--- src/rtl/rxrsp_slc_fifo.sv ---
// rxrsp_slc_fifo: DEPTH-entry valid/ready elastic slice for RXRSP response flits with sync flush.
// Optional same-cycle empty bypass is enabled by defining RXRSP_SLC_BYPASS_EN.
module rxrsp_slc_fifo #(
  parameter int WIDTH = 8,
  parameter int DEPTH = 2,
  parameter int CNT_W = $clog2(DEPTH + 1)
) (
  input  logic             clock,
  input  logic             reset,
  input  logic             flush,
  input  logic             pin_valid,
  output logic             pin_ready,
  input  logic [WIDTH-1:0] pin_data,
  output logic             pout_valid,
  input  logic             pout_ready,
  output logic [WIDTH-1:0] pout_data,
  output logic [CNT_W-1:0] occupancy
);

  localparam int               PTR_W = (DEPTH > 1) ? $clog2(DEPTH) : 1;
  localparam logic [CNT_W-1:0] FULL  = CNT_W'(DEPTH);
  localparam logic [PTR_W-1:0] LAST  = PTR_W'(DEPTH - 1);

  logic [WIDTH-1:0] mem [DEPTH];
  logic [PTR_W-1:0] wr_ptr;
  logic [PTR_W-1:0] rd_ptr;
  logic [CNT_W-1:0] count;
  logic [CNT_W-1:0] count_nxt;
  logic             empty;
  logic             full;
  logic             push;
  logic             pop;
  logic             wr_en;
  logic             rd_en;

  // Pointers wrap explicitly so non-power-of-two depths work.
  function automatic logic [PTR_W-1:0] next_ptr(input logic [PTR_W-1:0] ptr);
    return (ptr == LAST) ? '0 : ptr + PTR_W'(1);
  endfunction

  assign empty     = (count == '0);
  assign full      = (count == FULL);
  assign pin_ready = ~full & ~flush;
  assign push      = pin_valid & pin_ready;
  assign pop       = pout_valid & pout_ready;
  assign occupancy = count;

`ifdef RXRSP_SLC_BYPASS_EN
  logic bypass;

  // Empty slice with a waiting consumer: the flit flows straight through and storage is untouched.
  assign bypass     = empty & pin_valid & pout_ready & ~flush;
  assign pout_valid = (~empty | pin_valid) & ~flush;
  assign pout_data  = empty ? pin_data : mem[rd_ptr];
  assign wr_en      = push & ~bypass;
  assign rd_en      = pop & ~bypass;
`else
  assign pout_valid = ~empty & ~flush;
  assign pout_data  = mem[rd_ptr];
  assign wr_en      = push;
  assign rd_en      = pop;
`endif

  always_comb begin
    // NOTE: default assigned first so every path drives count_nxt; a missing path would infer a latch.
    count_nxt = count;
    case ({wr_en, rd_en})
      2'b10:   count_nxt = count + CNT_W'(1);
      2'b01:   count_nxt = count - CNT_W'(1);
      default: count_nxt = count;
    endcase
  end

  always_ff @(posedge clock) begin
    // NOTE: non-blocking assignments for all state so every register samples pre-edge values.
    if (reset || flush) begin
      wr_ptr <= '0;
      rd_ptr <= '0;
      count  <= '0;
    end else begin
      if (wr_en) wr_ptr <= next_ptr(wr_ptr);
      if (rd_en) rd_ptr <= next_ptr(rd_ptr);
      count <= count_nxt;
    end
  end

  // NOTE: the data array has no reset; pout_data is only meaningful while pout_valid is high.
  always_ff @(posedge clock) begin
    if (wr_en) mem[wr_ptr] <= pin_data;
  end

endmodule

--- config.mk ---
export PLATFORM = asap7
export DESIGN_NAME = rxrsp_slc_fifo
export DESIGN_NICKNAME = d
export VERILOG_FILES = /design/src/rtl/rxrsp_slc_fifo.sv
export SDC_FILE = /design/constraint.sdc
export NUM_CORES = 1
export LEC_CHECK = 0
export CORE_AREA = 1.2 1.2 7 7.2
export CORNER = TC
export CTS_BUF_LIST = BUFx4_ASAP7_75t_R BUFx8_ASAP7_75t_R BUFx16f_ASAP7_75t_R
export CTS_CLUSTER_SIZE = 20
export DETAILED_ROUTE_END_ITERATION = 10
export DIE_AREA = 0 0 8.2 8.4
export DONT_BUFFER_PORTS = 1
export PLACE_DENSITY_LB_ADDON = 0.12
export SYNTH_ARGS = -nofsm -noshare
export SYNTH_HDL_FRONTEND = slang
export SYNTH_SLANG_ARGS = --single-unit
--- constraint.sdc ---
# times in ps, capacitances in fF
create_clock -name clock -period 225 [get_ports clock]
set_input_delay 22.5 -clock clock [delete_from_list [all_inputs] [get_ports clock]]
set_output_delay 22.5 -clock clock [all_outputs]
set_load 0.5 [all_outputs]
Word level (Yosys, flattened, before mapping)
Memories as Yosys holds them, arrays and structs flattened. A register that Yosys moved wholly into a read port is not among the register bits. Cells that the tools add are included. W data, S select, Z words.

$add $sub $neg: 4. Equal/unequal tests: 3. Muxes and demuxes: 7. Bitwise operators: 7. Reduce and logical (&&, ||, !) cells: 3.

Operators with widths (number): $mux W1 (6); $and A1 B1 Y1 (4); $eq A2 B2 Y1 const B (2); $pmux W2 S2 (1); $not A1 Y1 (3); $add A1 B1 Y1 const B (2); $add A2 B1 Y2 const B (1); $eq A2 B1 Y1 const B (1); $logic_not A2 Y1 (1); $reduce_bool A2 Y1 (1); $sub A2 B1 Y2 const B (1); $logic_or A1 B1 Y1 (1).

Register bits: 4. RAM bits: 16. Input port bits: 13. Output and inout bits: 12. Logic and storage cells: 28. Memories: 1.

Memory list: mem (words 2, width 8, rd ports 1, clocked after Yosys merged registers in 1, write ports 1, RTL line 24) `logic [WIDTH-1:0] mem [DEPTH];`.

Depth between registers and ports, before layout
Gate-level depths: netlist of the first run.

Depth in word-level cells: 6. Gate-level depth with buffers: 6. Gate-level depth less buffers: 4.

Worst setup path after synthesis of the first run
No wires, ideal clock.

Path kind: flip-flop to flip-flop. From: reg count[0] (netlist: occupancy[0]). To: mem mem[0][0]. Library setup time: 18.8 ps. Arrival time: 193.1 ps. Data required time: 206.2 ps. Path slack: 13.1 ps. Cell stages (with the launch flop): 6. Buffers on the path: 1. Period minus slack after synthesis: 211.9 ps. Path through: DFFHQNx1 > INVx4 > OA211x2 > BUFx6f > NAND2x1 > AO21x2.

Word-level cells in the longest chain between the ends: 6.

Ends and longest elaborated chain: from (decl) (RTL line 27) `logic [CNT_W-1:0] count;`; from (signal assigned) (RTL line 83) `count <= count_nxt;`; $eq A2 B2 Y1 (RTL line 42) `assign full = (count == FULL);`; $not A1 Y1 (RTL line 43) `assign pin_ready = ~full & ~flush;`; $and A1 B1 Y1 (RTL line 43); $and A1 B1 Y1 (RTL line 44) `assign push = pin_valid & pin_ready;`; $mux W1 (RTL line 89) `if (wr_en) mem[wr_ptr] <= pin_data;`; $mux W1 (not written as such) (RTL line 89); to (decl) (RTL line 24).

Every way passes these cells.

Final worst setup path of the first run
From: reg count[0] (netlist: occupancy[0]). To: reg wr_ptr.

Word-level cells in the longest chain between the ends: 4.

Ends and longest elaborated chain: $eq A2 B2 Y1 (RTL line 42); $not A1 Y1 (RTL line 43); $and A1 B1 Y1 (RTL line 43); $and A1 B1 Y1 (RTL line 44); to (signal assigned) (RTL line 81) `if (wr_en) wr_ptr <= next_ptr(wr_ptr);`; to (decl) (RTL line 25) `logic [PTR_W-1:0] wr_ptr;`.

Every way passes these cells. A chain may end at the register's enable or synchronous reset.

==> qor.log, run 1 <==
qor: placement.dp_hpwl 183 um
qor: timing.final-setup-viol-count 0
qor: drt.post_drt_wl_per_cell 1.41 um
qor: global_routing.overflow_left_after_global_routing 0
qor: clock_tree.clockBufferDepth 2
qor: power_and_ir_drop.relative_contribution_of_sequential_cells_to_total_power 54.5%
qor: flow_run.timing.max_cap.violations 0
qor: cells_and_area.antenna-diode-count 0
qor: power_and_ir_drop.power.static_leakage 14.3 nW
qor: drt.post-route-drc-count 0
qor: placement.place.port_buffers 0
qor: cells_and_area.fin_nets 150
qor: synthesis.avgSynthCellArea 0.122 um^2
qor: critical_path.critPathMaxStageDelay 65 ps
qor: synthesis.sequential_cell_area_fraction_in_the_yosys_report 41.7%
qor: clock_tree.worstSkewPairLatency 52 ps
qor: power_and_ir_drop.worst_ir_drop_vdd 8.20 mV
qor: placement.place_ws 8.18 ps
qor: drt.num_vias 991
qor: clock_tree.post_cts_setup_repair_bufs 0
qor: min_path.hp-class in -> reg
qor: clock_tree.post_cts.resized_instances 0
qor: timing.largest_clock_skew_in_the_final_design 1.73 ps
qor: critical_path.cpLargestDelayFamily flip-flops
qor: synthesis.synth_seq_cells 21
qor: synthesis.synth_top_area_share 41.7%
qor: synthesis.yosys_warnings 1
qor: synthesis.synth_top_cell_by_area DFFHQNx1_ASAP7_75t_R
qor: drt.routed_via_density 5.57
qor: timing.drv_slew 0
qor: global_routing.grt_max_degree 18
qor: cells_and_area.drive_above_1_share 40.4%
qor: power_and_ir_drop.cell_internal_pwr 0.000199 W
qor: critical_path.path_buf_inv 2
qor: floorplanning.floorplan.rows 21
qor: floorplanning.boundaryPins 25
qor: critical_path.crit_fanout 17
qor: power_and_ir_drop.power.clock.fraction 24.6%
qor: timing.post-route-worst-setup-slack 10.0 ps
qor: critical_path.worst_setup_path_end_kind flip-flop
qor: timing.rsz0062_at_grt false
qor: clock_tree.cts_num_sinks 21
qor: synthesis.postSynthNetCount 133
qor: cells_and_area.syn2layout_area_growth 15.3%
qor: floorplanning.floorplan.die.height 8.40 um
qor: timing.layout_min_cycle_time 215 ps
qor: timing.tightest_slew 66.4 ps
qor: clock_tree.clk_pin_slew_worst_paths 22 ps
qor: drt.drt_iter0_markers 49
qor: floorplanning.fp.dieW 8.20 um
qor: synthesis.synth.top_cells.by_area DFFHQNx1_ASAP7_75t_R (42%), AND3x1_ASAP7_75t_R (11%), OA21x2_ASAP7_75t_R (8.3%)
qor: clock_tree.numCtsBuffers 3
qor: critical_path.cpMaxStageDelayCell DFFHQNx1_ASAP7_75t_R
qor: power_and_ir_drop.power_density 15,500 mW/mm^2
qor: timing.timing.final.crit_share 95.5%
qor: timing.number_of_hold_violations_in_the_final_report 0
qor: timing.achievable-frequency 4.65 GHz
qor: clock_tree.htree_num_levels 1
qor: floorplanning.placeableCoreArea 32.5 um^2
qor: power_and_ir_drop.p_sw 0.0000628 W
qor: synthesis.yosys.cell_types.count 21
qor: outcome.run_status complete, no violations
qor: clock_tree.cts-root-buf BUFx4_ASAP7_75t_R
qor: synthesis.netlist_area 14.7 um^2
qor: clock_tree.tritoncts done
qor: synthesis.post_synth_inst_count 120
qor: drt.postRouteAntennaNets 0
qor: critical_path.path_class reg -> reg
qor: critical_path.cp.arrival 257 ps
qor: power_and_ir_drop.combinational_group_share_of_total_power 20.9%
qor: power_and_ir_drop.power.share.switching 24.0%
qor: timing.maxSlewHeadroom 79.3%
qor: global_routing.grt_pass1_wl 403 um
qor: clock_tree.cts_hold_buffers 13
qor: critical_path.cells_along_the_critical_path INVx4 > OA211x2 > BUFx3 > OR2x2 > AND3x1
qor: floorplanning.dieArea 68.9 um^2
qor: critical_path.startpoint_type flip-flop
qor: critical_path.cp_data_required_time 267 ps
qor: drt.drtPass1Iterations 2
qor: cells_and_area.fillCellCount 188
qor: drt.finalWirelength 251 um
qor: floorplanning.floorplan.initialDensity 45.2%
qor: placement.gp_congestion 0.463
qor: global_routing.via_count_of_the_first_global_routing_pass 950
qor: cells_and_area.final_core_util 52.2%
qor: timing.fin_setup_tns 0 ps
qor: global_routing.grt_util_all_layers 4.65%
## worst register-to-register path: cells and delay by family, from the launching register on
family | cells | stage delay, ps
buffers and inverters | 2 | 51
AO/OA/AOI/OAI | 1 | 36
AND/OR/NAND/NOR | 2 | 53
flip-flops | 1 | 65
## kinds of logic (layout without fill, tap and decap cells)
group	count (synthesis)	after routing	synth area share [%]
compound gates	33	33	22.8
flops	21	21	41.7
buf+inv	28	44	12.3
simple gates	38	38	23.1
## routing by layer
layer,vias up,global-route usage (%),routed length [um]
M7,-,0,0
M6,0,0,0
M5,0,2.85,18
M4,18,1.73,20
M3,51,7.10,98
M2,500,11.5,113
M1,422,-,-
## stage by stage
step	std cells	total power, W	cell area (um^2)	hold slack (ps)
3_5_place_dp	161	0.000198	15.6	42.5
5_1_grt	178	0.000273	16.9	0.0835
6_report	178	0.000262	16.9	1.07
4_1_cts	178	0.000265	16.9	0.213
2_1_floorplan	120	0.000195	14.7	41.1
3_3_place_gp	161	0.000198	15.6	42.2
## final timing paths
| check | to | start | depth (start not counted) | slack, ps |
|---|---|---|---|---|
| min reg2reg | mem[1][7] | mem[1][7] | 2 | 68 |
| max reg2reg | wr_ptr | occupancy[0] | 5 | 10 |
| min | occupancy[0] | pin_valid | 3 | 1 |
| max | wr_ptr | occupancy[0] | 5 | 10 |
## sequential cells by signal, summed over array words and instances, names as in the netlist, named ones only
register / flops
mem: 16
occupancy: 2
rd_ptr: 1
wr_ptr: 1
## cell usage after synthesis
master and count:
AND2x2_ASAP7_75t_R 4, AND3x1_ASAP7_75t_R 19, AO221x1_ASAP7_75t_R 1, OR2x2_ASAP7_75t_R 1
AO21x1_ASAP7_75t_R 7, INVx1_ASAP7_75t_R 19, DFFHQNx1_ASAP7_75t_R 21, INVx4_ASAP7_75t_R 1
OR3x1_ASAP7_75t_R 1, OA211x2_ASAP7_75t_R 2, NAND2x1_ASAP7_75t_R 9, OA21x2_ASAP7_75t_R 12
NAND2x2_ASAP7_75t_R 1, AO21x2_ASAP7_75t_R 10, INVx2_ASAP7_75t_R 2, BUFx6f_ASAP7_75t_R 2
BUFx12f_ASAP7_75t_R 1, AND4x1_ASAP7_75t_R 1, BUFx2_ASAP7_75t_R 3, NOR2x1_ASAP7_75t_R 2
AOI21x1_ASAP7_75t_R 1
## power groups by stage
stage	logic, W	clock network (W)	registers (W)
4_1_cts	0.0000553	0.0000666	0.000143
6_report	0.0000548	0.0000646	0.000143
2_1_floorplan	0.0000486	0	0.000147
3_5_place_dp	0.0000504	0	0.000148
3_3_place_gp	0.0000500	0	0.000147
5_1_grt	0.0000587	0.0000699	0.000144
## layout by cell type (no fill, tap or decap), types with 2 or more instances in the layout
cell type             Yosys  layout
BUFx2_ASAP7_75t_R         3      13
INVx1_ASAP7_75t_R        19      19
BUFx4_ASAP7_75t_R         0       4
INVx2_ASAP7_75t_R         2       2
OA21x2_ASAP7_75t_R       12      12
AO21x2_ASAP7_75t_R       10      10
BUFx3_ASAP7_75t_R         0       5
NAND2x1_ASAP7_75t_R       9       9
NOR2x1_ASAP7_75t_R        2       2
OA211x2_ASAP7_75t_R       2       2
AO21x1_ASAP7_75t_R        7       7
DFFHQNx1_ASAP7_75t_R     21      21
AND3x1_ASAP7_75t_R       19      19
AND2x2_ASAP7_75t_R        4       4
## area by class of cell
cell class                 count  area, um^2  share of cell area, %
sequential                    21        6.12                   36.2
inverter                      22        1.04                   6.12
tap                           42        1.22                   7.24
timing repair buffer          18        1.39                   8.18
multi-input combinational     71        6.75                   39.9
clock buffer                   4       0.408                   2.41
Note: power is estimated with default switching activity, not from simulation.
==> inputs of run 2 (changes only) <==
--- a/config.mk
+++ b/config.mk
@@ -5,12 +5,14 @@
 export SDC_FILE = /design/constraint.sdc
 export NUM_CORES = 1
 export LEC_CHECK = 0
-export CORE_AREA = 1.2 1.2 7 7.2
+export ABC_AREA = 1
+export CAP_MARGIN = 15
+export CORE_AREA = 1.2 1.2 7.1 7.3
 export CORNER = TC
 export CTS_BUF_LIST = BUFx4_ASAP7_75t_R BUFx8_ASAP7_75t_R BUFx16f_ASAP7_75t_R
 export CTS_CLUSTER_SIZE = 20
 export DETAILED_ROUTE_END_ITERATION = 10
-export DIE_AREA = 0 0 8.2 8.4
+export DIE_AREA = 0 0 8.3 8.5
 export DONT_BUFFER_PORTS = 1
 export PLACE_DENSITY_LB_ADDON = 0.12
 export SYNTH_ARGS = -nofsm -noshare
==> run 2 against run 1 <==
Setup slack got worse by 0.22 ps. Clock power decreased by 6.5%. Hold slack improved by 5.7 ps. Synthesized cell count decreased by 0.83%.
==> qor.log, run 2 <==
qor: synthesis.yosys.cell_types.count 22
qor: power_and_ir_drop.combinational_group_share_of_total_power 21.7%
qor: timing.timing.final.crit_share 95.6%
qor: timing.achievable-frequency 4.65 GHz
qor: critical_path.startpoint_type flip-flop
qor: placement.place.port_buffers 0
qor: critical_path.cpLargestDelayFamily flip-flops
qor: floorplanning.floorplan.initialDensity 44.5%
qor: drt.post_drt_wl_per_cell 1.23 um
qor: synthesis.netlist_area 15.4 um^2
qor: drt.finalWirelength 235 um
qor: timing.rsz0062_at_grt true
qor: synthesis.post_synth_inst_count 119
qor: timing.largest_clock_skew_in_the_final_design 1.88 ps
qor: critical_path.path_buf_inv 2
qor: cells_and_area.syn2layout_area_growth 20.2%
qor: critical_path.crit_fanout 4
qor: power_and_ir_drop.relative_contribution_of_sequential_cells_to_total_power 56.4%
qor: synthesis.synth_top_flop_cell DFFHQNx1_ASAP7_75t_R
qor: outcome.run_status complete, no violations
qor: cells_and_area.registers.top_by_ff_count mem
qor: floorplanning.dieArea 70.6 um^2
qor: placement.dp_hpwl 175 um
qor: clock_tree.tritoncts done
qor: critical_path.worst_setup_path_end_kind flip-flop
qor: synthesis.yosys_warnings 1
qor: floorplanning.floorplan.die.height 8.50 um
qor: critical_path.cp.arrival 258 ps
qor: timing.layout_min_cycle_time 215 ps
qor: drt.post-route-drc-count 0
qor: min_path.hp-class in -> reg
qor: floorplanning.floorplan.rows 22
qor: clock_tree.clk_pin_slew_worst_paths 23 ps
qor: clock_tree.numCtsBuffers 3
qor: cells_and_area.most-common-layout-cells NOR2x1_ASAP7_75t_R (29), AO21x1_ASAP7_75t_R (21), DFFHQNx1_ASAP7_75t_R (21), BUFx2_ASAP7_75t_R (19), INVx1_ASAP7_75t_R (15)
qor: cells_and_area.drive_above_1_share 32.0%
qor: synthesis.yosysMostFrequentCell NOR2x1_ASAP7_75t_R
qor: floorplanning.boundaryPins 25
qor: timing.drv_slew 0
qor: synthesis.sequential_cell_area_fraction_in_the_yosys_report 39.7%
qor: global_routing.grt_pass1_wl 411 um
qor: critical_path.cells_along_the_critical_path BUFx3 > AOI211x1 > BUFx3 > NOR3x1 > NOR2x1 > AOI21x1
qor: clock_tree.cts-root-buf BUFx4_ASAP7_75t_R
qor: cells_and_area.max_ffs_per_register 16
qor: synthesis.synth-async-reset-ratio 0%
qor: synthesis.synth.top_cells.by_area DFFHQNx1_ASAP7_75t_R (40%), NOR2x1_ASAP7_75t_R (16%), AO21x1_ASAP7_75t_R (12%)
qor: cells_and_area.antenna-diode-count 0
qor: power_and_ir_drop.power_density 14,900 mW/mm^2
qor: global_routing.overflow_left_after_global_routing 0
qor: timing.tightest_slew 52.6 ps
qor: critical_path.cpMaxStageDelayCell DFFHQNx1_ASAP7_75t_R
qor: drt.routed_via_density 5.21
qor: timing.maxSlewHeadroom 83.6%
qor: power_and_ir_drop.p_sw 0.0000739 W
qor: cells_and_area.fin_nets 161
qor: global_routing.grt_max_degree 18
qor: clock_tree.cts_num_sinks 21
qor: power_and_ir_drop.power.clock.fraction 21.9%
qor: drt.postRouteAntennaNets 0
qor: drt.drtPass1Iterations 2
qor: clock_tree.htree_num_levels 1
qor: clock_tree.post_cts.resized_instances 0
qor: clock_tree.worstSkewPairLatency 52 ps
qor: clock_tree.clockBufferDepth 2
qor: placement.gp_congestion 0.468
qor: power_and_ir_drop.cell_internal_pwr 0.000202 W
qor: synthesis.synth_seq_cells 21
qor: critical_path.cp_data_required_time 268 ps
qor: floorplanning.placeableCoreArea 34.6 um^2
qor: power_and_ir_drop.worst_ir_drop_vdd 9.84 mV
qor: synthesis.synth_top_area_share 39.7%
qor: power_and_ir_drop.fin_total_pwr 0.000276 W
qor: synthesis.postSynthNetCount 132
qor: synthesis.avgSynthCellArea 0.130 um^2
qor: critical_path.critPathMaxStageDelay 72 ps
qor: synthesis.synth_top_cell_by_area DFFHQNx1_ASAP7_75t_R
qor: floorplanning.fp.dieW 8.30 um
qor: global_routing.grt_util_all_layers 4.62%
qor: cells_and_area.layout_commonest_cell NOR2x1_ASAP7_75t_R
qor: drt.num_vias 996
qor: global_routing.via_count_of_the_first_global_routing_pass 1,018
qor: timing.final-setup-viol-count 0
qor: synthesis.ys_top_cells_by_count NOR2x1_ASAP7_75t_R (29), AO21x1_ASAP7_75t_R (21), DFFHQNx1_ASAP7_75t_R (21)
qor: critical_path.path_class reg -> reg
qor: flow_run.timing.max_cap.violations 0
qor: power_and_ir_drop.power.share.switching 26.8%
qor: power_and_ir_drop.power.static_leakage 15.5 nW
qor: timing.number_of_hold_violations_in_the_final_report 0
qor: timing.whs 6.79 ps
qor: drt.drt_iter0_markers 20
qor: critical_path.cell_mode_on_critical_path BUFx3_ASAP7_75t_R
## run 2: stage by stage
step	worst slack [ps]	cell area, um^2	instances	util (%)	setup TNS, ps
finish	9.81	18.5	191	53.5	0
global route	-0.241	18.5	191	53.5	-0.241
CTS	5.97	18.4	189	53.0	0
detailed placement	1.02	16.2	163	46.8	0
global placement	1.52	16.2	163	46.8	0
floorplan	7.35	15.4	119	-	0
## run 2: logic make-up after synthesis
kind of cell              count (synthesis)  share of synthesized area (%)
DFF                                      21                           39.7
and+or+nand+nor                          39                           24.3
AOI/OAI and AO/OA                        34                           21.5
xor gates and xnor gates                  2                           2.08
buffers and inverters                    23                           12.4
## run 2: power by group through the flow
stage | Combinational, W | Sequential [W] | Clock, W
2_1_floorplan | 0.0000510 | 0.000159 | 0
3_3_place_gp | 0.0000521 | 0.000160 | 0
3_5_place_dp | 0.0000526 | 0.000160 | 0
4_1_cts | 0.0000599 | 0.000156 | 0.0000619
5_1_grt | 0.0000641 | 0.000157 | 0.0000644
6_report | 0.0000599 | 0.000155 | 0.0000604
## run 2: metal layers
layer	global-route usage (%)	routed length, um	vias to the layer above
M1	-	-	429
M2	9.17	92	498
M3	9.54	111	49
M4	1.60	16	20
M5	2.14	14	0
M6	0	0	0
M7	0	0	-
## run 2: layout make-up
type	instances	area (um^2)
inverters	16	0.773
clock inverters	1	0.0583
well taps	44	1.28
fillers	204	16.1
flip-flops and latches	21	6.12
repair buffers	31	2.61
multi-input cells	75	7.38
clock buffers	3	0.306
## run 2: worst reg2reg max path: stages, from the launching register on
cell	delay, ps
DFFHQNx1_ASAP7_75t_R	72
BUFx3_ASAP7_75t_R	32
AOI211x1_ASAP7_75t_R	30
BUFx3_ASAP7_75t_R	33
NOR3x1_ASAP7_75t_R	13
NOR2x1_ASAP7_75t_R	13
AOI21x1_ASAP7_75t_R	13
## run 2: path summary, 6_finish.rpt
| path | from | slack, ps | end | cells past startpoint |
|---|---|---|---|---|
| setup / recovery | occupancy[1] | 10 | occupancy[1] | 6 |
| setup reg to reg | occupancy[1] | 10 | occupancy[1] | 6 |
| hold reg to reg | mem[0][7] | 71 | mem[0][7] | 2 |
| hold / removal | pin_data[6] | 7 | mem[0][6] | 3 |
## run 2: timing repair
item / CTS / global route
pin swaps: 0 / 3
hold endpoints to repair: 19 / 0
hold buffers: 19 / 0
endpoints found under the setup margin: 1 / 5
setup buffers: 3 / 2
